The PDK used here is IHP SG13G2 with a modified .lib file: the timing, capacitance and power values were changed, while the .lef, .gds and wire RC files are unchanged. All results below are for the modified .lib, and differ from what the original PDK gives.

### src/rtl/tree_acc_if.sv
// ============================================================================
// Module   : tree_acc_if
// Brief    : Input-beat and result handshake bundle for tree_acc_ctrl.
// Revision : 1.0
// ============================================================================
`default_nettype none

interface tree_acc_if #(
    parameter int K         = 16,
    parameter int WIDTH     = 13,
    parameter int ACC_WIDTH = 24
);
    logic                   in_valid;
    logic                   in_ready;
    logic [K*WIDTH-1:0]     in_data;
    logic                   out_valid;
    logic                   out_ready;
    logic [ACC_WIDTH-1:0]   out_sum;

    modport master (
        output in_valid, in_data, out_ready,
        input  in_ready, out_valid, out_sum
    );

    modport slave (
        input  in_valid, in_data, out_ready,
        output in_ready, out_valid, out_sum
    );
endinterface

`default_nettype wire

### src/rtl/tree_acc_ctrl.sv
// ============================================================================
// Module   : tree_acc_ctrl
// Brief    : Multi-beat signed reduction: K elements per beat summed into an
//            accumulator over cfg_beats beats. Define TREE_ACC_SAT_EN for a
//            saturating accumulator; default build wraps.
// Revision : 1.0
// ============================================================================
`default_nettype none

module tree_acc_ctrl #(
    parameter int K         = 16,
    parameter int WIDTH     = 13,
    parameter int ACC_WIDTH = 24,
    parameter int LEN_W     = 8
) (
    input  wire logic              clk,
    input  wire logic              rst,
    input  wire logic [LEN_W-1:0]  cfg_beats,
    tree_acc_if.slave              bus,
    output logic                   busy
);

    typedef enum logic [1:0] {
        S_IDLE  = 2'd0,
        S_ACCUM = 2'd1,
        S_DRAIN = 2'd2,
        S_HOLD  = 2'd3
    } state_t;

    state_t                 r_state;
    logic [LEN_W-1:0]       r_n;
    logic [LEN_W-1:0]       r_cnt;
    logic [ACC_WIDTH-1:0]   r_psum;
    logic                   r_stage_v;
    logic [ACC_WIDTH-1:0]   r_acc;
    logic                   r_in_ready;
    logic                   r_out_valid;
    logic [ACC_WIDTH-1:0]   r_out_sum;
    logic                   r_busy;

    logic                   w_accept;
    logic [LEN_W-1:0]       w_n_cfg;
    logic [ACC_WIDTH-1:0]   w_psum;
    logic [ACC_WIDTH-1:0]   w_acc_next;

    assign w_accept = bus.in_valid & r_in_ready;
    assign w_n_cfg  = (cfg_beats == '0) ? LEN_W'(1) : cfg_beats;

    // ACC_WIDTH >= WIDTH+clog2(K) guarantees this per-beat sum cannot overflow.
    always_comb begin
        w_psum = '0;
        for (int i = 0; i < K; i++) begin
            w_psum = w_psum + {{(ACC_WIDTH-WIDTH){bus.in_data[i*WIDTH+WIDTH-1]}},
                               bus.in_data[i*WIDTH +: WIDTH]};
        end
    end

`ifdef TREE_ACC_SAT_EN
    localparam logic [ACC_WIDTH-1:0] c_acc_max = {1'b0, {(ACC_WIDTH-1){1'b1}}};
    localparam logic [ACC_WIDTH-1:0] c_acc_min = {1'b1, {(ACC_WIDTH-1){1'b0}}};
    logic [ACC_WIDTH:0] w_sum_ext;

    // One guard bit: top two bits differing means the signed add overflowed.
    always_comb begin
        w_sum_ext = {r_acc[ACC_WIDTH-1], r_acc} + {r_psum[ACC_WIDTH-1], r_psum};
        if (w_sum_ext[ACC_WIDTH] != w_sum_ext[ACC_WIDTH-1])
            w_acc_next = w_sum_ext[ACC_WIDTH] ? c_acc_min : c_acc_max;
        else
            w_acc_next = w_sum_ext[ACC_WIDTH-1:0];
    end
`else
    assign w_acc_next = r_acc + r_psum;
`endif

    always_ff @(posedge clk or posedge rst) begin
        if (rst) begin
            r_state     <= S_IDLE;
            r_n         <= '0;
            r_cnt       <= '0;
            r_psum      <= '0;
            r_stage_v   <= 1'b0;
            r_acc       <= '0;
            r_in_ready  <= 1'b0;
            r_out_valid <= 1'b0;
            r_out_sum   <= '0;
            r_busy      <= 1'b0;
        end else begin
            r_stage_v <= w_accept;
            if (w_accept)
                r_psum <= w_psum;

            case (r_state)
                S_IDLE: begin
                    r_in_ready <= 1'b1;
                    if (w_accept) begin
                        r_n    <= w_n_cfg;
                        r_cnt  <= LEN_W'(1);
                        r_acc  <= '0;
                        r_busy <= 1'b1;
                        if (w_n_cfg == LEN_W'(1)) begin
                            r_state    <= S_DRAIN;
                            r_in_ready <= 1'b0;
                        end else begin
                            r_state <= S_ACCUM;
                        end
                    end
                end
                S_ACCUM: begin
                    if (r_stage_v)
                        r_acc <= w_acc_next;
                    if (w_accept) begin
                        r_cnt <= r_cnt + LEN_W'(1);
                        if (r_cnt == r_n - LEN_W'(1)) begin
                            r_state    <= S_DRAIN;
                            r_in_ready <= 1'b0;
                        end
                    end
                end
                // Only the final beat's partial sum can be pending here.
                S_DRAIN: begin
                    if (r_stage_v) begin
                        r_acc       <= w_acc_next;
                        r_out_sum   <= w_acc_next;
                        r_out_valid <= 1'b1;
                        r_state     <= S_HOLD;
                    end
                end
                S_HOLD: begin
                    if (bus.out_ready) begin
                        r_state     <= S_IDLE;
                        r_acc       <= '0;
                        r_stage_v   <= 1'b0;
                        r_out_valid <= 1'b0;
                        r_out_sum   <= '0;
                        r_in_ready  <= 1'b1;
                        r_busy      <= 1'b0;
                    end
                end
                default: begin
                    r_state <= S_IDLE;
                end
            endcase
        end
    end

    assign bus.in_ready  = r_in_ready;
    assign bus.out_valid = r_out_valid;
    assign bus.out_sum   = r_out_sum;
    assign busy          = r_busy;

endmodule

`default_nettype wire

### src/flat_wrapper.sv
// flat-port wrapper written by rule: the top's interface ports become plain ports
module tree_acc_ctrl_flat 
#(
    parameter int K         = 16,
    parameter int WIDTH     = 13,
    parameter int ACC_WIDTH = 24,
    parameter int LEN_W     = 8
)
  (clk, rst, cfg_beats, busy, bus_in_valid, bus_in_data, bus_out_ready, bus_in_ready, bus_out_valid, bus_out_sum);
  tree_acc_if #(.K(K), .WIDTH(WIDTH), .ACC_WIDTH(ACC_WIDTH)) bus_i ();
  input  wire logic clk;
  input  wire logic rst;
  input  wire logic [LEN_W-1:0] cfg_beats;
  output logic busy;
  input wire logic [$bits(bus_i.in_valid)-1:0] bus_in_valid;
  input wire logic [$bits(bus_i.in_data)-1:0] bus_in_data;
  input wire logic [$bits(bus_i.out_ready)-1:0] bus_out_ready;
  output wire logic [$bits(bus_i.in_ready)-1:0] bus_in_ready;
  output wire logic [$bits(bus_i.out_valid)-1:0] bus_out_valid;
  output wire logic [$bits(bus_i.out_sum)-1:0] bus_out_sum;
  assign bus_i.in_valid = bus_in_valid;
  assign bus_i.in_data = bus_in_data;
  assign bus_i.out_ready = bus_out_ready;
  assign bus_in_ready = bus_i.in_ready;
  assign bus_out_valid = bus_i.out_valid;
  assign bus_out_sum = bus_i.out_sum;
  tree_acc_ctrl #(.K(K), .WIDTH(WIDTH), .ACC_WIDTH(ACC_WIDTH), .LEN_W(LEN_W)) u_core (.clk(clk), .rst(rst), .cfg_beats(cfg_beats), .bus(bus_i), .busy(busy));
endmodule
### config.mk
export PLATFORM = ihp-sg13g2
export DESIGN_NAME = tree_acc_ctrl_flat
export DESIGN_NICKNAME = d
export VERILOG_FILES = /design/src/rtl/tree_acc_if.sv /design/src/rtl/tree_acc_ctrl.sv /design/src/flat_wrapper.sv
export SDC_FILE = /design/constraint.sdc
export NUM_CORES = 1
export LEC_CHECK = 0
export ABC_CLOCK_PERIOD_IN_PS = 3660
export BUFFER_PORTS_ARGS = -buffer_cell sg13g2_buf_2
export CAP_MARGIN = 20
export CELL_PAD_IN_SITES_DETAIL_PLACEMENT = 1
export CELL_PAD_IN_SITES_GLOBAL_PLACEMENT = 1
export CORE_MARGIN = 22
export CORE_UTILIZATION = 40
export CTS_BUF_LIST = sg13g2_buf_4
export CTS_CLUSTER_SIZE = 8
export DETAILED_ROUTE_END_ITERATION = 12
export LIB_FILES = /design/modified/sg13g2_stdcell_typ_1p20V_25C.lib
export PLACE_DENSITY_LB_ADDON = 0.1
export SLEW_MARGIN = 10
export SYNTH_ARGS = -nofsm -noshare
export SYNTH_HDL_FRONTEND = slang
export SYNTH_SLANG_ARGS = --single-unit
export TNS_END_PERCENT = 10
### constraint.sdc
create_clock -name clk -period 3.66 [get_ports clk]
set_input_delay 0.732 -clock clk [delete_from_list [all_inputs] [get_ports clk]]
set_output_delay 0.732 -clock clk [all_outputs]
set_load 0.005 [all_outputs]
### ihp-sg13g2_excerpts/config.mk
# From ihp-sg13g2/config.mk (excerpt)
# A value set with ?= is a default, which the design's own settings replace.
export DONT_USE_CELLS += \
sg13g2_lgcp_1 \
sg13g2_sighold \
sg13g2_slgcp_1 \
sg13g2_dfrbp_2
export MIN_ROUTING_LAYER    ?= Metal2
export MAX_ROUTING_LAYER    ?= Metal5
### ihp-sg13g2_excerpts/tech.lef
# From ihp-sg13g2/lef/sg13g2_tech.lef (excerpt)
LAYER Metal2
  TYPE ROUTING ;
  DIRECTION VERTICAL ;
  PITCH 0.48 ;
  WIDTH 0.20 ;
END Metal2
LAYER Metal3
  TYPE ROUTING ;
  DIRECTION HORIZONTAL ;
  PITCH 0.42 ;
  WIDTH 0.20 ;
END Metal3
LAYER Metal4
  TYPE ROUTING ;
  DIRECTION VERTICAL ;
  PITCH 0.48 ;
  WIDTH 0.20 ;
END Metal4
LAYER Metal5
  TYPE ROUTING ;
  DIRECTION HORIZONTAL ;
  PITCH 0.42 ;
  WIDTH 0.20 ;
END Metal5
# From ihp-sg13g2/lef/sg13g2_stdcell.lef (excerpt)
SITE CoreSite
  CLASS CORE ;
  SIZE 0.48 BY 3.78 ;
END CoreSite
### ihp-sg13g2_excerpts/setRC.tcl
# From ihp-sg13g2/setRC.tcl (excerpt)
# Resistance in kohm and capacitance in pF, per um of wire. Final timing uses extracted values instead.
set_layer_rc -layer Metal2 -resistance 2.53519E-03 -capacitance 1.69121E-04
set_layer_rc -layer Metal3 -resistance 1.54329E-03 -capacitance 1.82832E-04
set_layer_rc -layer Metal4 -resistance 6.31424E-04 -capacitance 1.66454E-04
set_layer_rc -layer Metal5 -resistance 6.84051E-04 -capacitance 8.57431E-05
set_wire_rc -signal -resistance 2.07259E-03 -capacitance 1.73072E-04
set_wire_rc -clock -resistance 2.48603E-03 -capacitance 1.44812E-04
### ihp-sg13g2_excerpts/modified/cells.lib
/* modified .lib: these are not the original PDK's values */
/* Excerpt of the modified library that the flow read. It holds, for a selection of cell families,
   the type with the most instances after synthesis of the first run. It also covers part of the
   worst setup path after layout of the first run. Some of that path's arcs have their delay table,
   with only the index points near the path's slews and loads. Where several tables fit an arc's
   edges, the slowest sets its delay; tables that set no delay on this path are left out. The other
   tables are samples, cut to their first index points. Other cells, attributes and tables are
   omitted. */
/* /design/modified/sg13g2_stdcell_typ_1p20V_25C.lib (modified) */
library (sg13g2_stdcell_typ_1p20V_25C) {
  delay_model : table_lookup;
  capacitive_load_unit (1,pf);
  leakage_power_unit : "1pW";
  time_unit : "1ns";
  voltage_unit : "1V";
  nom_voltage : 1.2;
  power_lut_template (POWER_7x7ds1) {
    variable_1 : input_transition_time;
    variable_2 : total_output_net_capacitance;
  }
  lu_table_template (TIMING_DELAY_7x7ds1) {
    variable_1 : input_net_transition;
    variable_2 : total_output_net_capacitance;
  }
  power_lut_template (passive_POWER_7x1ds1) {
    variable_1 : input_transition_time;
  }
  cell (sg13g2_a21oi_1) {
    area : 9.072;
    cell_leakage_power : 43.5013;
    pin (Y) {
      direction : "output";
      function : "!((A1*A2)+B1)";
      max_capacitance : 0.3;
    }
    pin (A1) {
      direction : "input";
      capacitance : 0.00325503;
      rise_capacitance : 0.00322479;
      fall_capacitance : 0.00328527;
    }
    pin (A2) {
      direction : "input";
      capacitance : 0.00329345;
      rise_capacitance : 0.00334349;
      fall_capacitance : 0.00324341;
    }
    pin (B1) {
      direction : "input";
      capacitance : 0.00310855;
      rise_capacitance : 0.0031847;
      fall_capacitance : 0.00303241;
    }
  }
  cell (sg13g2_a21oi_2) {
    area : 14.5152;
    pin (Y) {
      direction : "output";
      function : "!((A1*A2)+B1)";
      max_capacitance : 0.6;
      timing () {
        related_pin : "A1";
        timing_sense : negative_unate;
        timing_type : combinational;
        cell_fall (TIMING_DELAY_7x7ds1) {
          index_1 ("0.0966, 0.174");
          index_2 ("0.001, 0.0468");
          values ( \
            "0.0618122, 0.17039", \
            "0.0782453, 0.206114" \
          );
        }
      }
    }
    pin (A1) {
      direction : "input";
      capacitance : 0.00627808;
      rise_capacitance : 0.00621876;
      fall_capacitance : 0.0063374;
    }
    pin (A2) {
      direction : "input";
      capacitance : 0.0065667;
      rise_capacitance : 0.00666507;
      fall_capacitance : 0.00646834;
    }
    pin (B1) {
      direction : "input";
      capacitance : 0.00609132;
      rise_capacitance : 0.00624418;
      fall_capacitance : 0.00593844;
    }
  }
  cell (sg13g2_and2_1) {
    area : 9.072;
    cell_leakage_power : 90.8226;
    pin (X) {
      direction : "output";
      function : "(A*B)";
      max_capacitance : 0.3;
    }
    pin (A) {
      direction : "input";
      capacitance : 0.00249171;
      rise_capacitance : 0.00249348;
      fall_capacitance : 0.00248993;
    }
    pin (B) {
      direction : "input";
      capacitance : 0.0024854;
      rise_capacitance : 0.00253771;
      fall_capacitance : 0.00243309;
    }
  }
  cell (sg13g2_and4_1) {
    area : 14.5152;
    pin (X) {
      direction : "output";
      function : "(A*B*C*D)";
      max_capacitance : 0.3;
      timing () {
        related_pin : "D";
        timing_sense : positive_unate;
        timing_type : combinational;
        cell_rise (TIMING_DELAY_7x7ds1) {
          index_1 ("0.0186, 0.0966");
          index_2 ("0.001, 0.0234, 0.039");
          values ( \
            "0.139669, 0.222515, 0.268042", \
            "0.167619, 0.250848, 0.296248" \
          );
        }
      }
    }
    pin (A) {
      direction : "input";
      capacitance : 0.00232237;
      rise_capacitance : 0.00230927;
      fall_capacitance : 0.00233548;
    }
    pin (B) {
      direction : "input";
      capacitance : 0.00244587;
      rise_capacitance : 0.00247965;
      fall_capacitance : 0.00241208;
    }
    pin (C) {
      direction : "input";
      capacitance : 0.00244137;
      rise_capacitance : 0.00248427;
      fall_capacitance : 0.00239846;
    }
    pin (D) {
      direction : "input";
      capacitance : 0.00244917;
      rise_capacitance : 0.00250132;
      fall_capacitance : 0.002397;
    }
  }
  cell (sg13g2_buf_1) {
    area : 7.2576;
    cell_leakage_power : 47.4363;
    pin (X) {
      direction : "output";
      function : "A";
      max_capacitance : 0.3;
    }
    pin (A) {
      direction : "input";
      capacitance : 0.00185598;
      rise_capacitance : 0.00188004;
      fall_capacitance : 0.00183192;
    }
  }
  cell (sg13g2_buf_2) {
    area : 9.072;
    pin (X) {
      direction : "output";
      function : "A";
      max_capacitance : 0.6;
      timing () {
        related_pin : "A";
        timing_sense : positive_unate;
        timing_type : combinational;
        cell_rise (TIMING_DELAY_7x7ds1) {
          index_1 ("0.0186, 0.0966, 0.174");
          index_2 ("0.001, 0.0468, 0.078");
          values ( \
            "0.0358837, 0.0807693, 0.108779", \
            "0.0598454, 0.105423, 0.133402", \
            "0.0753491, 0.121875, 0.149896" \
          );
        }
      }
    }
    pin (A) {
      direction : "input";
      capacitance : 0.00214779;
      rise_capacitance : 0.00218366;
      fall_capacitance : 0.00211193;
    }
  }
  cell (sg13g2_dfrbpq_1) {
    area : 48.9888;
    cell_leakage_power : 188.891;
    pin (Q) {
      direction : "output";
      function : "IQ";
      max_capacitance : 0.3;
      timing () {
        related_pin : "CLK";
        timing_sense : non_unate;
        timing_type : rising_edge;
        cell_rise (TIMING_DELAY_7x7ds1) {
          index_1 ("0.0186, 0.0966, 0.174");
          index_2 ("0.001, 0.0234, 0.039");
          values ( \
            "0.121923, 0.172814, 0.2066", \
            "0.151229, 0.202568, 0.236445", \
            "0.171251, 0.222495, 0.256363" \
          );
        }
      }
    }
    pin (CLK) {
      direction : "input";
      capacitance : 0.00285277;
      rise_capacitance : 0.00305843;
      fall_capacitance : 0.00261283;
      internal_power () {
        rise_power (passive_POWER_7x1ds1) {
          index_1 ("0.0186, 0.0966");
          values ( \
            "0.0086165, 0.00831519" \
          );
        }
      }
    }
    pin (D) {
      direction : "input";
      capacitance : 0.00146221;
      rise_capacitance : 0.00145182;
      fall_capacitance : 0.00147261;
    }
    pin (RESET_B) {
      direction : "input";
      capacitance : 0.00523926;
      rise_capacitance : 0.00524949;
      fall_capacitance : 0.00523073;
    }
    ff (IQ,IQN) {
      clear : "RESET_B'";
      clocked_on : "CLK";
      next_state : "D";
    }
  }
  cell (sg13g2_inv_1) {
    area : 5.4432;
    cell_leakage_power : 24.5712;
    pin (Y) {
      direction : "output";
      function : "!(A)";
      max_capacitance : 0.3;
      timing () {
        related_pin : "A";
        timing_sense : negative_unate;
        timing_type : combinational;
        cell_rise (TIMING_DELAY_7x7ds1) {
          index_1 ("0.0186, 0.0966, 0.174");
          index_2 ("0.001, 0.0234, 0.039");
          values ( \
            "0.0160405, 0.0662196, 0.0999469", \
            "0.0310701, 0.0993556, 0.134427", \
            "0.0385783, 0.125603, 0.164765" \
          );
        }
      }
    }
    pin (A) {
      direction : "input";
      capacitance : 0.00295347;
      rise_capacitance : 0.00300678;
      fall_capacitance : 0.00290018;
    }
  }
  cell (sg13g2_mux2_1) {
    area : 18.144;
    cell_leakage_power : 123.169;
    pin (X) {
      direction : "output";
      function : "(!S*A0)+(S*A1)";
      max_capacitance : 0.3;
    }
    pin (A0) {
      direction : "input";
      capacitance : 0.00244688;
      rise_capacitance : 0.00248425;
      fall_capacitance : 0.00240951;
    }
    pin (A1) {
      direction : "input";
      capacitance : 0.00253846;
      rise_capacitance : 0.00257567;
      fall_capacitance : 0.00250124;
    }
    pin (S) {
      direction : "input";
      capacitance : 0.00444427;
      rise_capacitance : 0.004485;
      fall_capacitance : 0.00440355;
    }
  }
  cell (sg13g2_mux4_1) {
    area : 38.1024;
    pin (X) {
      direction : "output";
      function : "(A0*(!S0*!S1))+(A1*(S0*!S1))+(A2*(!S0*S1))+(A3*(S0*S1))";
      max_capacitance : 0.3;
      timing () {
        related_pin : "S0";
        timing_sense : negative_unate;
        timing_type : combinational;
        when : "(A2 * !A3 * S1)";
        cell_rise (TIMING_DELAY_7x7ds1) {
          index_1 ("0.0186, 0.0966");
          index_2 ("0.001, 0.0234");
          values ( \
            "0.10371, 0.151277", \
            "0.125717, 0.173477" \
          );
        }
      }
    }
    pin (A0) {
      direction : "input";
      capacitance : 0.00244851;
      rise_capacitance : 0.00248677;
      fall_capacitance : 0.00241025;
    }
    pin (A1) {
      direction : "input";
      capacitance : 0.00242857;
      rise_capacitance : 0.00246448;
      fall_capacitance : 0.00239267;
    }
    pin (A2) {
      direction : "input";
      capacitance : 0.00244732;
      rise_capacitance : 0.00248406;
      fall_capacitance : 0.00241058;
    }
    pin (A3) {
      direction : "input";
      capacitance : 0.00250167;
      rise_capacitance : 0.00253738;
      fall_capacitance : 0.00246595;
    }
    pin (S0) {
      direction : "input";
      capacitance : 0.00725893;
      rise_capacitance : 0.00865098;
      fall_capacitance : 0.00586687;
    }
    pin (S1) {
      direction : "input";
      capacitance : 0.00441588;
      rise_capacitance : 0.0044645;
      fall_capacitance : 0.00436726;
    }
  }
  cell (sg13g2_nand2_1) {
    area : 7.2576;
    cell_leakage_power : 27.6235;
    pin (Y) {
      direction : "output";
      function : "!(A*B)";
      max_capacitance : 0.3;
    }
    pin (A) {
      direction : "input";
      capacitance : 0.00245304;
      rise_capacitance : 0.00248849;
      fall_capacitance : 0.00241759;
    }
    pin (B) {
      direction : "input";
      capacitance : 0.0025314;
      rise_capacitance : 0.00263163;
      fall_capacitance : 0.00243117;
    }
  }
  cell (sg13g2_nand2b_2) {
    area : 14.5152;
    pin (Y) {
      direction : "output";
      function : "!(!A_N*B)";
      max_capacitance : 0.6;
      timing () {
        related_pin : "A_N";
        timing_sense : positive_unate;
        timing_type : combinational;
        cell_fall (TIMING_DELAY_7x7ds1) {
          index_1 ("0.0186, 0.0966");
          index_2 ("0.001, 0.0468");
          values ( \
            "0.0690552, 0.154351", \
            "0.100357, 0.185837" \
          );
        }
      }
    }
    pin (A_N) {
      direction : "input";
      capacitance : 0.00186973;
      rise_capacitance : 0.00189728;
      fall_capacitance : 0.00184219;
    }
    pin (B) {
      direction : "input";
      capacitance : 0.00477331;
      rise_capacitance : 0.00485212;
      fall_capacitance : 0.0046945;
    }
  }
  cell (sg13g2_nor2_1) {
    area : 7.2576;
    cell_leakage_power : 55.5587;
    pin (Y) {
      direction : "output";
      function : "!(A+B)";
      max_capacitance : 0.3;
    }
    pin (A) {
      direction : "input";
      capacitance : 0.00301027;
      rise_capacitance : 0.00298206;
      fall_capacitance : 0.00303849;
    }
    pin (B) {
      direction : "input";
      capacitance : 0.00288987;
      rise_capacitance : 0.00296284;
      fall_capacitance : 0.00281689;
    }
  }
  cell (sg13g2_nor3_2) {
    area : 16.3296;
    pin (Y) {
      direction : "output";
      function : "!(A+B+C)";
      max_capacitance : 0.6;
      timing () {
        related_pin : "C";
        timing_sense : negative_unate;
        timing_type : combinational;
        cell_fall (TIMING_DELAY_7x7ds1) {
          index_1 ("0.174, 0.3294");
          index_2 ("0.001, 0.0468");
          values ( \
            "0.0407929, 0.117148", \
            "0.0507893, 0.156109" \
          );
        }
      }
    }
    pin (A) {
      direction : "input";
      capacitance : 0.00570209;
      rise_capacitance : 0.00563697;
      fall_capacitance : 0.00576722;
    }
    pin (B) {
      direction : "input";
      capacitance : 0.00569428;
      rise_capacitance : 0.00569265;
      fall_capacitance : 0.00569591;
    }
    pin (C) {
      direction : "input";
      capacitance : 0.00551613;
      rise_capacitance : 0.00568572;
      fall_capacitance : 0.00534653;
    }
  }
  cell (sg13g2_o21ai_1) {
    area : 9.072;
    cell_leakage_power : 68.3856;
    pin (Y) {
      direction : "output";
      function : "!((A1+A2)*B1)";
      max_capacitance : 0.3;
      timing () {
        related_pin : "A1";
        timing_sense : negative_unate;
        timing_type : combinational;
        cell_fall (TIMING_DELAY_7x7ds1) {
          index_1 ("0.174, 0.3294");
          index_2 ("0.001, 0.0234");
          values ( \
            "0.0656168, 0.150598", \
            "0.0813731, 0.185821" \
          );
        }
      }
      internal_power () {
        related_pin : "B1";
        rise_power (POWER_7x7ds1) {
          index_1 ("0.0186, 0.0966");
          index_2 ("0.001, 0.0234, 0.039");
          values ( \
            "0.00182971, 0.00238457, 0.00237633", \
            "0.00166401, 0.00212956, 0.00217166" \
          );
        }
      }
    }
    pin (A1) {
      direction : "input";
      capacitance : 0.00354013;
      rise_capacitance : 0.00363739;
      fall_capacitance : 0.00344287;
    }
    pin (A2) {
      direction : "input";
      capacitance : 0.00350763;
      rise_capacitance : 0.00370392;
      fall_capacitance : 0.00331134;
    }
    pin (B1) {
      direction : "input";
      capacitance : 0.00337011;
      rise_capacitance : 0.0034646;
      fall_capacitance : 0.00327562;
    }
  }
  cell (sg13g2_or2_1) {
    area : 9.072;
    cell_leakage_power : 65.4901;
    pin (X) {
      direction : "output";
      function : "(A+B)";
      max_capacitance : 0.3;
      timing () {
        related_pin : "A";
        timing_sense : positive_unate;
        timing_type : combinational;
        cell_rise (TIMING_DELAY_7x7ds1) {
          index_1 ("0.0186, 0.0966");
          index_2 ("0.001, 0.0234");
          values ( \
            "0.0315654, 0.068511", \
            "0.052377, 0.0896157" \
          );
        }
      }
    }
    pin (A) {
      direction : "input";
      capacitance : 0.00251812;
      rise_capacitance : 0.00250849;
      fall_capacitance : 0.00252775;
    }
    pin (B) {
      direction : "input";
      capacitance : 0.00234306;
      rise_capacitance : 0.00239594;
      fall_capacitance : 0.00229018;
    }
  }
  cell (sg13g2_xnor2_1) {
    area : 14.5152;
    cell_leakage_power : 120.756;
    pin (Y) {
      direction : "output";
      function : "!(A^B)";
      max_capacitance : 0.3;
      timing () {
        related_pin : "B";
        timing_sense : positive_unate;
        timing_type : combinational;
        when : "A";
        cell_fall (TIMING_DELAY_7x7ds1) {
          index_1 ("0.0966, 0.174");
          index_2 ("0.001, 0.0234");
          values ( \
            "0.0623748, 0.118573", \
            "0.0748488, 0.131741" \
          );
        }
      }
      internal_power () {
        related_pin : "B";
        rise_power (POWER_7x7ds1) {
          index_1 ("0.0186, 0.0966, 0.174");
          index_2 ("0.001, 0.0234, 0.039");
          values ( \
            "0.00867058, 0.00863454, 0.00843783", \
            "0.00830304, 0.00847488, 0.00843312", \
            "0.00830912, 0.00849008, 0.00843014" \
          );
        }
      }
    }
    pin (A) {
      direction : "input";
      capacitance : 0.00500339;
      rise_capacitance : 0.00503293;
      fall_capacitance : 0.00497385;
    }
    pin (B) {
      direction : "input";
      capacitance : 0.0045286;
      rise_capacitance : 0.00454755;
      fall_capacitance : 0.00450964;
    }
  }
}
Results with the modified .lib:
## Word-level counts from Yosys, hierarchy flattened

Cells that the tools add are included.

- Output and inout bits: 27
- Logic and storage cells: 83
- Bits of input ports: 220
- Register bits: 94

- Reduce and logical (&&, ||, !) cells: 14
- Muxes and demuxes: 29
- Bitwise logic cells: 1
- $add $sub $neg: 18
- Equal/unequal tests: 11

Operators by type and width:

| kind | number |
|---|---|
| 24-bit adder | 15 |
| 24-bit 2-to-1 mux | 3 |
| 24-bit one-hot mux with 3 select lines | 1 |
| 24-bit one-hot mux with 2 select lines | 1 |
| 8-bit 2-to-1 mux | 3 |
| 8-bit one-hot mux with 2 select lines | 1 |
| 13-bit by 13-bit adder with 14-bit output | 1 |
| 2-bit 2-to-1 mux | 6 |
| 3-bit AND reduction | 4 |
| 1-bit 2-to-1 mux | 10 |
| 2-bit by 1-bit inequality test with 1-bit output, second input constant | 5 |
| 8-bit by 1-bit adder with 8-bit output, second input constant | 1 |
| 8-bit by 1-bit equality test with 1-bit output, second input constant | 1 |
| 8-bit equality test | 1 |
| 8-bit logical NOT | 1 |
| 2-bit one-hot mux with 4 select lines | 1 |
| 8-bit by 1-bit subtractor with 8-bit output, second input constant | 1 |
| 2-bit nonzero test | 3 |
| 5-bit AND reduction | 1 |
| 2-bit equality test, second input constant | 2 |
| 1-bit one-hot mux with 2 select lines | 2 |
| 4-bit AND reduction | 1 |
| 1-bit one-hot mux with 3 select lines | 1 |
| 3-bit nonzero test | 1 |
| 6 further kinds | 6 |

## Logic depth before layout (Yosys ltp)

Gate-level depths: netlist of the first run.

- Word-level depth: 15
- Gate-level depth with buffers: 28
- Gate-level depth less buffers: 20

## Worst setup path after synthesis of the first run

Ideal clock, no wire load.

- Path type: input port to flip-flop
- Start: input port bus_in_data[131]
- End: register u_core.r_psum[22]
- Setup slack: 0.637 ns
- Library setup time: 0.107 ns
- Arrival time: 2.916 ns
- Required time: 3.553 ns
- Stages on the path: 23
- Buffers on the path: 3
- Path through: a21o_1 and4_1 o21ai_1 and4_1 or3_1 buf_1 a21oi_2 nand2b_2 buf_8 mux4_1 nand4_1 xnor2_1 and3_1 buf_4 a21o_1 a21o_2 a221oi_1 o21ai_1 a221oi_1 nor3_2 o21ai_1 a21oi_2 a221oi_1

- Longest elaborated chain between the ends: 6

Ends and longest elaborated chain:

| what | RTL line | source |
|---|---|---|
| from (decl) | flat_wrapper.sv:16 | `input wire logic [$bits(bus_i.in_data)-1:0] bus_in_data;` |
| 24-bit adder (6 in a row) | tree_acc_ctrl.sv:53 | `w_psum = w_psum + {{(ACC_WIDTH-WIDTH){bus.in_data[i*WIDTH+WIDTH-1]}},` |
| to (signal assigned) | tree_acc_ctrl.sv:90 | `r_psum <= w_psum;` |
| to (decl) | tree_acc_ctrl.sv:33 | `logic [ACC_WIDTH-1:0] r_psum;` |

No other way between the ends.
A chain may end at the register's enable or synchronous reset.

## Worst setup path after layout of the first run

Same ends and word-level chain as after synthesis.

## The excerpt's cells in the synthesized netlist of the first run

Instances and area:

| cell type | number | total area (um^2) |
|---|---|---|
| xnor2_1 | 315 | 4572.3 |
| buf_1 | 228 | 1654.7 |
| nor2_1 | 219 | 1589.4 |
| o21ai_1 | 197 | 1787.2 |
| nand2_1 | 190 | 1378.9 |
| a21oi_1 | 143 | 1297.3 |
| inv_1 | 99 | 538.9 |
| dfrbpq_1 | 87 | 4262.0 |
| and2_1 | 49 | 444.5 |
| or2_1 | 40 | 362.9 |
| mux2_1 | 23 | 417.3 |
| and4_1 | 13 | 188.7 |
| a21oi_2 | 5 | 72.6 |
| buf_2 | 3 | 27.2 |
| mux4_1 | 2 | 76.2 |
| nor3_2 | 2 | 32.7 |
| nand2b_2 | 1 | 14.5 |
| types not in the excerpt (19) | 502 | 5920.0 |
| total | 2118 | 24637.4 |

## Slew, load and delay along the final worst setup path of the first run

Loads are pin plus wire capacitance. Wire resistance can move a delay away from a plain table lookup.

- Path type: input port to flip-flop
- Input arrival: 0.7320 ns

Arc by arc:

| cell type | pins | transitions | wire delay to the input (ns) | input transition (ns) | load (pF) | arc delay (ns) |
|---|---|---|---|---|---|---|
| buf_2 | A->X | rise->rise | 0.0001 | 0.0001 | 0.0126 | 0.0415 |
| a21o_1 | A2->X | rise->rise | 0.0001 | 0.0227 | 0.0125 | 0.1189 |
| and4_1 | D->X | rise->rise | 0.0001 | 0.0611 | 0.0084 | 0.1824 |
| o21ai_1 | A2->Y | rise->fall | 0.0001 | 0.0581 | 0.0119 | 0.0728 |
| and4_1 | B->X | fall->fall | 0.0001 | 0.0686 | 0.0103 | 0.1172 |
| o21ai_1 | A2->Y | fall->rise | 0.0001 | 0.0443 | 0.0187 | 0.1422 |
| a21oi_2 | A1->Y | rise->fall | 0.0002 | 0.1557 | 0.0077 | 0.0924 |
| nand2b_2 | A_N->Y | fall->fall | 0.0001 | 0.0617 | 0.0246 | 0.1302 |
| mux4_1 | S0->X | fall->rise | 0.0001 | 0.0724 | 0.0046 | 0.1265 |
| nand4_1 | A->Y | rise->fall | 0.0001 | 0.0238 | 0.0083 | 0.0959 |
| xnor2_1 | B->Y | fall->fall | 0.0001 | 0.1015 | 0.0116 | 0.0897 |
| and3_1 | C->X | fall->fall | 0.0000 | 0.0534 | 0.0179 | 0.1306 |
| a21o_1 | A2->X | fall->fall | 0.0003 | 0.0661 | 0.0088 | 0.1380 |
| a21o_2 | A1->X | fall->fall | 0.0001 | 0.0421 | 0.0199 | 0.1521 |
| a221oi_1 | B1->Y | fall->rise | 0.0004 | 0.0529 | 0.0090 | 0.1736 |
| o21ai_1 | A1->Y | rise->fall | 0.0000 | 0.1756 | 0.0190 | 0.1338 |
| a221oi_1 | A2->Y | fall->rise | 0.0004 | 0.1028 | 0.0112 | 0.2350 |
| nor3_2 | C->Y | rise->fall | 0.0001 | 0.1951 | 0.0134 | 0.0638 |
| o21ai_1 | A1->Y | fall->rise | 0.0001 | 0.0461 | 0.0141 | 0.1234 |
| a21oi_2 | A1->Y | rise->fall | 0.0001 | 0.1227 | 0.0041 | 0.0752 |
| a221oi_1 | B1->Y | fall->rise | 0.0000 | 0.0482 | 0.0028 | 0.1185 |

- Arrival time: 3.2886 ns
- Required time: 3.7171 ns
- Setup slack: 0.4286 ns

Results with the modified .lib:
==> results by group, run 1 <==
Critical path
  – CP startpoint kind: input port
  – Required time of the critical path: 3720 ps
  – CP max FO: 4
  – Kind of critical path: input port to register
  – WP data arrival: 3290 ps
  – CP endpoint kind: register

STA
  – Final max-slew violation count: 0
  – Max-fanout violation count: 1
  – Slew headroom: 84.4%
  – Hold Vio Cnt, Final: 0
  – # setup viols final: 0
  – Clock Skew: 4.28 ps
  – Min cycle time layout: 3230 ps
  – RSZ-0062 raised after global routing: no
  – Fin crit share: 88.3%
  – Fmax: 309 MHz
  – Setup TNS: 0 ps
  – Tightest Pin Transition: 392 ps
  – Hold_ws: 221 ps
  – Post-route setup slack: 429 ps

Synth
  – Warnings, synthesis: 1
  – Register area share after synthesis: 17.3%
  – Post-synthesis cell type count: 36
  – Top cells by area, synth: xnor2_1 (19%), dfrbpq_1 (17%), o21ai_1 (7.3%)
  – Synth cell count leaders: xnor2_1 (315), buf_1 (228), nor2_1 (219)
  – Complex-gate fraction of the synthesized area: 21.3%
  – Simple-gate share of the synthesized area: 26.7%
  – Top-count cell post-synth: xnor2_1
  – XOR/XNOR share of the synthesized area: 23.6%
  – Post-synth top area cell: xnor2_1
  – Main synth FF type: dfrbpq_1
  – Share of the synthesized area in the top cell type: 18.6%
  – Syn avg cell area: 11.6 µm²
  – Largest family of logic cells by synthesized area: simple AND/OR/NAND/NOR gates
  – Syn Inst Count: 2118
  – Net count after synthesis: 2338
  – Synthesized area: 0.0246 mm²
  – #FFs+latches synth: 87
  – Mux cell area share after synthesis: 2.00%

Routing
  – Total Wirelength: 54600 µm
  – Wirelength per Cell: 24.8 µm
  – Vias: 13391
  – Starting DRT DRC Count: 439
  – Post-route ant nets: 0
  – Drt pass-1 iters: 5
  – Via density: 6.08
  – DR WL Metal4: 584 µm
  – Wire length on Metal3: 23100 µm
  – DR DRC count: 0
  – DRT Metal2 WL: 31000 µm
  – Highest routed layer: Metal4

Finish
  – Fin area: 0.0258 mm²
  – NumNets Final: 2414
  – N_diodes: 0
  – Synthesis-to-finish area growth: 4.57%
  – Share of layout cells above drive strength 1: 12.5%
  – Fill count: 4706

Placed design
  – Area of placed instances: 0.0255 mm²
  – Final HPWL DP: 47300 µm
  – Pre-CTS setup slack: 231 ps
  – RD Place Congestion: 0.556
  – Count of input and output buffers: 246

Global routing
  – GRT Total Usage: 8.23%
  – Grt total ovfl: 0
  – First-pass GRT wire length: 87400 µm
  – Largest net degree at the start of global routing: 17
  – Initial antenna violation count: 0
  – Number of global-route vias before repair: 14170

Floorplan
  – IO Count: 247
  – Core Region: 0.0609 mm²
  – Die Ht: 292 µm
  – Row count: 65
  – Initial Util: 40.5%
  – Die width: 292 µm
  – Tap Cells: 0
  – DIE AREA: 0.0854 mm²

CTS
  – Clock Sinks: 87
  – H-tree depth: 4
  – Clock Latency Late Sink: 170 ps
  – Clock Tree Root: buf_4
  – Setup bufs post-CTS: 0
  – CTS Hold Buffers Added: 0
  – TritonCTS buffer count: 17
  – Cts repair resizes: 0
  – Clock transition at path regs: 30 ps
  – CTS Buffer Depth: 2
  – CTS tree: built

Min path
  – Worst hold path type: register to register

Flow run
  – Max-Cap Viols: 0

Run status
  – Status: complete, but fails checks
  – Failing checks: max-fanout violations
-- sequential cells by signal (all words and copies together), names as in the netlist --
name / cells
u_core.bus.out_sum: 24
u_core.r_acc: 24
u_core.r_psum: 17
u_core.r_cnt: 8
u_core.r_n: 8
u_core.r_state: 2
u_core.bus.in_ready: 1
u_core.bus.out_valid: 1
u_core.busy: 1
u_core.r_stage_v: 1
-- per-layer routing --
layer / vias up / global-route usage, %
Metal1: 7254 / -
Metal2: 6021 / 21.1
Metal3: 116 / 12.7
Metal4: 0 / 0.0708
Metal5: - / 0
-- critical path, stage by stage --
cell	delay (ps)
buf_2	40
a21o_1	120
and4_1	180
o21ai_1	70
and4_1	120
o21ai_1	140
a21oi_2	90
nand2b_2	130
mux4_1	130
nand4_1	100
xnor2_1	90
and3_1	130
a21o_1	140
a21o_2	150
a221oi_1	170
o21ai_1	130
a221oi_1	230
nor3_2	60
o21ai_1	120
a21oi_2	80
a221oi_1	120
-- final timing paths --
path / slack, ps / cells past startpoint / start / end
max: 430 / 21 / bus_in_data[131] / u_core.r_psum[22]$_DFFE_PP0P_
min: 220 / 2 / u_core.bus.out_sum[23]$_DFFE_PP0P_ / u_core.bus.out_sum[23]$_DFFE_PP0P_
max reg2reg: 1160 / 20 / u_core.r_psum[0]$_DFFE_PP0P_ / u_core.bus.out_sum[22]$_DFFE_PP0P_
min reg2reg: 220 / 2 / u_core.bus.out_sum[23]$_DFFE_PP0P_ / u_core.bus.out_sum[23]$_DFFE_PP0P_
max in group asynchronous: 2320 / 6 / rst / u_core.r_acc[11]$_DFFE_PP0P_
min in group asynchronous: 790 / 2 / rst / u_core.bus.out_sum[17]$_DFFE_PP0P_
-- placed cells by master (no fill, tap or decap), drive strengths merged, types with 23 or more instances in the layout --
| cell type | n |
|---|---|
| xor2 | 85 |
| nand2b | 27 |
| a21o | 82 |
| and2 | 49 |
| nor2 | 219 |
| nor3 | 56 |
| a221oi | 28 |
| dfrbpq | 87 |
| nand3 | 51 |
| nand2 | 190 |
| nor4 | 23 |
| xnor2 | 315 |
| mux2 | 23 |
| nand4 | 32 |
| a22oi | 58 |
| or2 | 40 |
| o21ai | 197 |
| buf | 307 |
| inv | 108 |
| a21oi | 148 |
-- final cells by class --
cell class              instances  area, µm²  share of cell area [%]
clock buffers                  17        247                   0.958
repair buffers                290       2550                    9.90
inverters                      99        539                    2.09
clock inverters                 9       49.0                   0.190
multi-input cells            1699      18100                    70.3
flip-flops and latches         87       4260                    16.5
-- cells by family after synthesis --
| kind of cell | Yosys count |
|---|---|
| muxes | 25 |
| buffers and inverters | 332 |
| AOI/OAI and AO/OA | 513 |
| and+or+nand+nor | 761 |
| xor gates and xnor gates | 400 |
| DFF | 87 |
-- through the flow --
step,std cells,utilization (%)
CTS,2201,42.3
global route,2201,42.3
global placement,2175,41.9
floorplan,2118,-
finish,2201,42.3
detailed placement,2175,41.9
Power of run 1 is left out: the tool's default activity adds up to more than one toggle a clock period on the data nets, which glitch-free logic cannot reach.
==> inputs of run 2 (changes only) <==
--- a/config.mk
+++ b/config.mk
@@ -10,8 +10,9 @@
 export CAP_MARGIN = 20
 export CELL_PAD_IN_SITES_DETAIL_PLACEMENT = 1
 export CELL_PAD_IN_SITES_GLOBAL_PLACEMENT = 1
+export CORE_ASPECT_RATIO = 1.75
 export CORE_MARGIN = 22
-export CORE_UTILIZATION = 40
+export CORE_UTILIZATION = 45
 export CTS_BUF_LIST = sg13g2_buf_4
 export CTS_CLUSTER_SIZE = 8
 export DETAILED_ROUTE_END_ITERATION = 12
Results with the modified .lib:
==> results by group, run 2 (synthesis gave the netlist of run 1 again) <==
CTS
  – Clock Latency Late Sink: 170 ps (about the same)
  – H-tree depth: 4 (unchanged)
  – Cts repair resizes: 0 (unchanged)
  – CTS Hold Buffers Added: 0 (unchanged)
  – CTS tree: built
  – Clock Tree Root: buf_4
  – Clock transition at path regs: 30 ps (about the same)
  – Clock Sinks: 87 (unchanged)
  – Setup bufs post-CTS: 0 (unchanged)
  – CTS Buffer Depth: 2 (unchanged)
  – TritonCTS buffer count: 17 (unchanged)

STA
  – RSZ-0062 raised after global routing: no
  – Slew headroom: 87.4% (+3.0 points)
  – Fmax: 307 MHz (-0.77%)
  – Final max-slew violation count: 0 (unchanged)
  – # setup viols final: 0 (unchanged)
  – Setup TNS: 0 ps (unchanged)
  – Clock Skew: 6.37 ps (+2.09 ps)
  – Tightest Pin Transition: 316 ps (-75.8 ps)
  – Min cycle time layout: 3260 ps (+25.1 ps)
  – Hold Vio Cnt, Final: 0 (unchanged)
  – Hold_ws: 218 ps (-2.75 ps)
  – Max-fanout violation count: 1 (unchanged)
  – Fin crit share: 89.0% (+0.68 points)

Critical path
  – Top cell by count, worst path: a221oi_1
  – R2R setup slack: 1090 ps (-70 ps)
  – CP max FO: 5 (+1)
  – Required time of the critical path: 3720 ps (about the same)
  – Critical path's largest stage delay: 290 ps (+60 ps)
  – Slowest cell on crit path: a221oi_1
  – FF-to-FF path depth: 19 (-5.0%)
  – R2r endpoint: u_core.bus.out_sum[23]$_DFFE_PP0P_
  – RR Startpoint: u_core.r_psum[1]$_DFFE_PP0P_
  – Kind of critical path: input port to register
  – Buf/Inv on CP: 1 (unchanged)
  – Critical path depth in cells: 21 (unchanged)
  – Family with the most delay on the worst path: compound AO/OA/AOI/OAI gates
  – CP startpoint kind: input port
  – CP Cell Sequence: buf_2 -> a22oi_1 -> or3_1 -> and3_1 -> or2_1 -> a221oi_1 -> nand2b_1 -> nand4_1 -> nand4_1 -> a221oi_1 -> xor2_1 -> xnor2_1 -> a22oi_1 -> a21o_2 -> a221oi_1 -> o21ai_1 -> a221oi_1 -> nor3_2 -> o21ai_1 -> a21oi_2 -> a221oi_1
  – WP data arrival: 3320 ps (+30 ps)
  – CP endpoint kind: register

Finish
  – Most frequent cells in the layout: xnor2_1 (315), buf_2 (246), nor2_1 (219)
  – Post-layout util: 47.6% (+5.3 points)
  – N_diodes: 0 (unchanged)
  – Fill count: 4187 (-11%)
  – NumNets Final: 2414 (unchanged)
  – Share of layout cells above drive strength 1: 12.5% (unchanged)
  – Commonest non-fill, non-tap cell in the layout: xnor2_1
  – Synthesis-to-finish area growth: 4.57% (unchanged)

Floorplan
  – Core Region: 0.0541 mm² (-11%)
  – Tap Cells: 0 (unchanged)
  – Die width: 221 µm (-24%)
  – Initial Util: 45.6% (+5.1 points)
  – IO Count: 247 (unchanged)
  – Row count: 81 (+25%)
  – Die Ht: 354 µm (+21%)
  – DIE AREA: 0.0781 mm² (-8.5%)

Routing
  – Wirelength per Cell: 25.2 µm (+1.5%)
  – Via density: 6.11 (+0.43%)
  – Vias: 13449 (+0.43%)
  – Drt pass-1 iters: 4 (-1)
  – Starting DRT DRC Count: 618 (+41%)
  – DR DRC count: 0 (unchanged)
  – Total Wirelength: 55400 µm (+1.5%)
  – Post-route ant nets: 0 (unchanged)

Flow run
  – Max-Cap Viols: 0 (unchanged)

Placed design
  – RD Place Congestion: 0.567 (+1.9%)
  – Count of input and output buffers: 246 (unchanged)
  – Final HPWL DP: 48300 µm (+2.0%)

Global routing
  – Initial antenna violation count: 0 (unchanged)
  – Grt total ovfl: 0 (unchanged)
  – Number of global-route vias before repair: 13596 (-4.1%)
  – Largest net degree at the start of global routing: 17 (unchanged)
  – GRT Total Usage: 9.31% (+1.1 points)
  – First-pass GRT wire length: 88300 µm (+1.1%)

Min path
  – WHS Endpoint: u_core.bus.out_sum[11]$_DFFE_PP0P_
  – Worst Hold Launch: u_core.bus.out_sum[11]$_DFFE_PP0P_
  – Hold Path Depth: 2 (unchanged)
  – Worst hold path type: register to register

Run status
  – Failing checks: max-fanout violations
  – Status: complete, but fails checks
-- run 2: cell counts in the layout (fill, tap and decap cells not counted) --
No cell type changed its count.
-- run 2: routing by layer --
metal / routed length, µm / track usage (%) / vias to the layer above
Metal1: - / - / 7263
Metal2: 33800 / 26.4 / 6010
Metal3: 20700 / 12.3 / 173
Metal4: 903 / 0.0501 / 3
Metal5: 18 / 0 / -
-- run 2: area by class of cell --
cell class / count / area, µm² / share of cell area [%]
inverter: 99 / 539 / 2.09
clock inverter: 9 / 49.0 / 0.190
timing repair buffer: 290 / 2550 / 9.90
sequential: 87 / 4260 / 16.5
clock buffer: 17 / 247 / 0.958
multi-input combinational: 1699 / 18100 / 70.3
-- run 2: how the worst max path moves through the flow --
stage / start / slack (ps) / end
6_report: bus_in_data[14] / 400 / u_core.r_psum[22]$_DFFE_PP0P_
5_1_grt: bus_in_data[15] / 140 / u_core.r_psum[22]$_DFFE_PP0P_
4_1_cts: bus_in_data[15] / 390 / u_core.r_psum[22]$_DFFE_PP0P_
3_5_place_dp: bus_in_data[15] / 210 / u_core.r_psum[22]$_DFFE_PP0P_
3_3_place_gp: bus_in_data[15] / 280 / u_core.r_psum[22]$_DFFE_PP0P_
2_1_floorplan: bus_in_data[131] / 640 / u_core.r_psum[22]$_DFFE_PP0P_
-- run 2: through the flow --
stage          instance area (µm²)  instances  setup WS (ps)
4_1_cts                      25800       2201            385
2_1_floorplan                24600       2118            637
3_5_place_dp                 25500       2175            212
3_3_place_gp                 25500       2175            283
5_1_grt                      25800       2201            140
6_report                     25800       2201            403
-- run 2: worst reg2reg max path, stage delays in order (launching register included) --
cell and delay (ps):
dfrbpq_1 170, a22oi_1 160, o21ai_1 70, a21oi_1 150, nand2_1 90, a221oi_1 220
a221oi_1 90, nor3_1 190, a221oi_1 120, or4_1 140, nand4_1 40, nand3b_1 190
a221oi_1 130, nor3_1 110, nor2_1 80, nand2b_1 90, nor4_1 170, a22oi_1 110
xor2_1 80, o21ai_1 80
Power of run 2 is left out for the same reason.
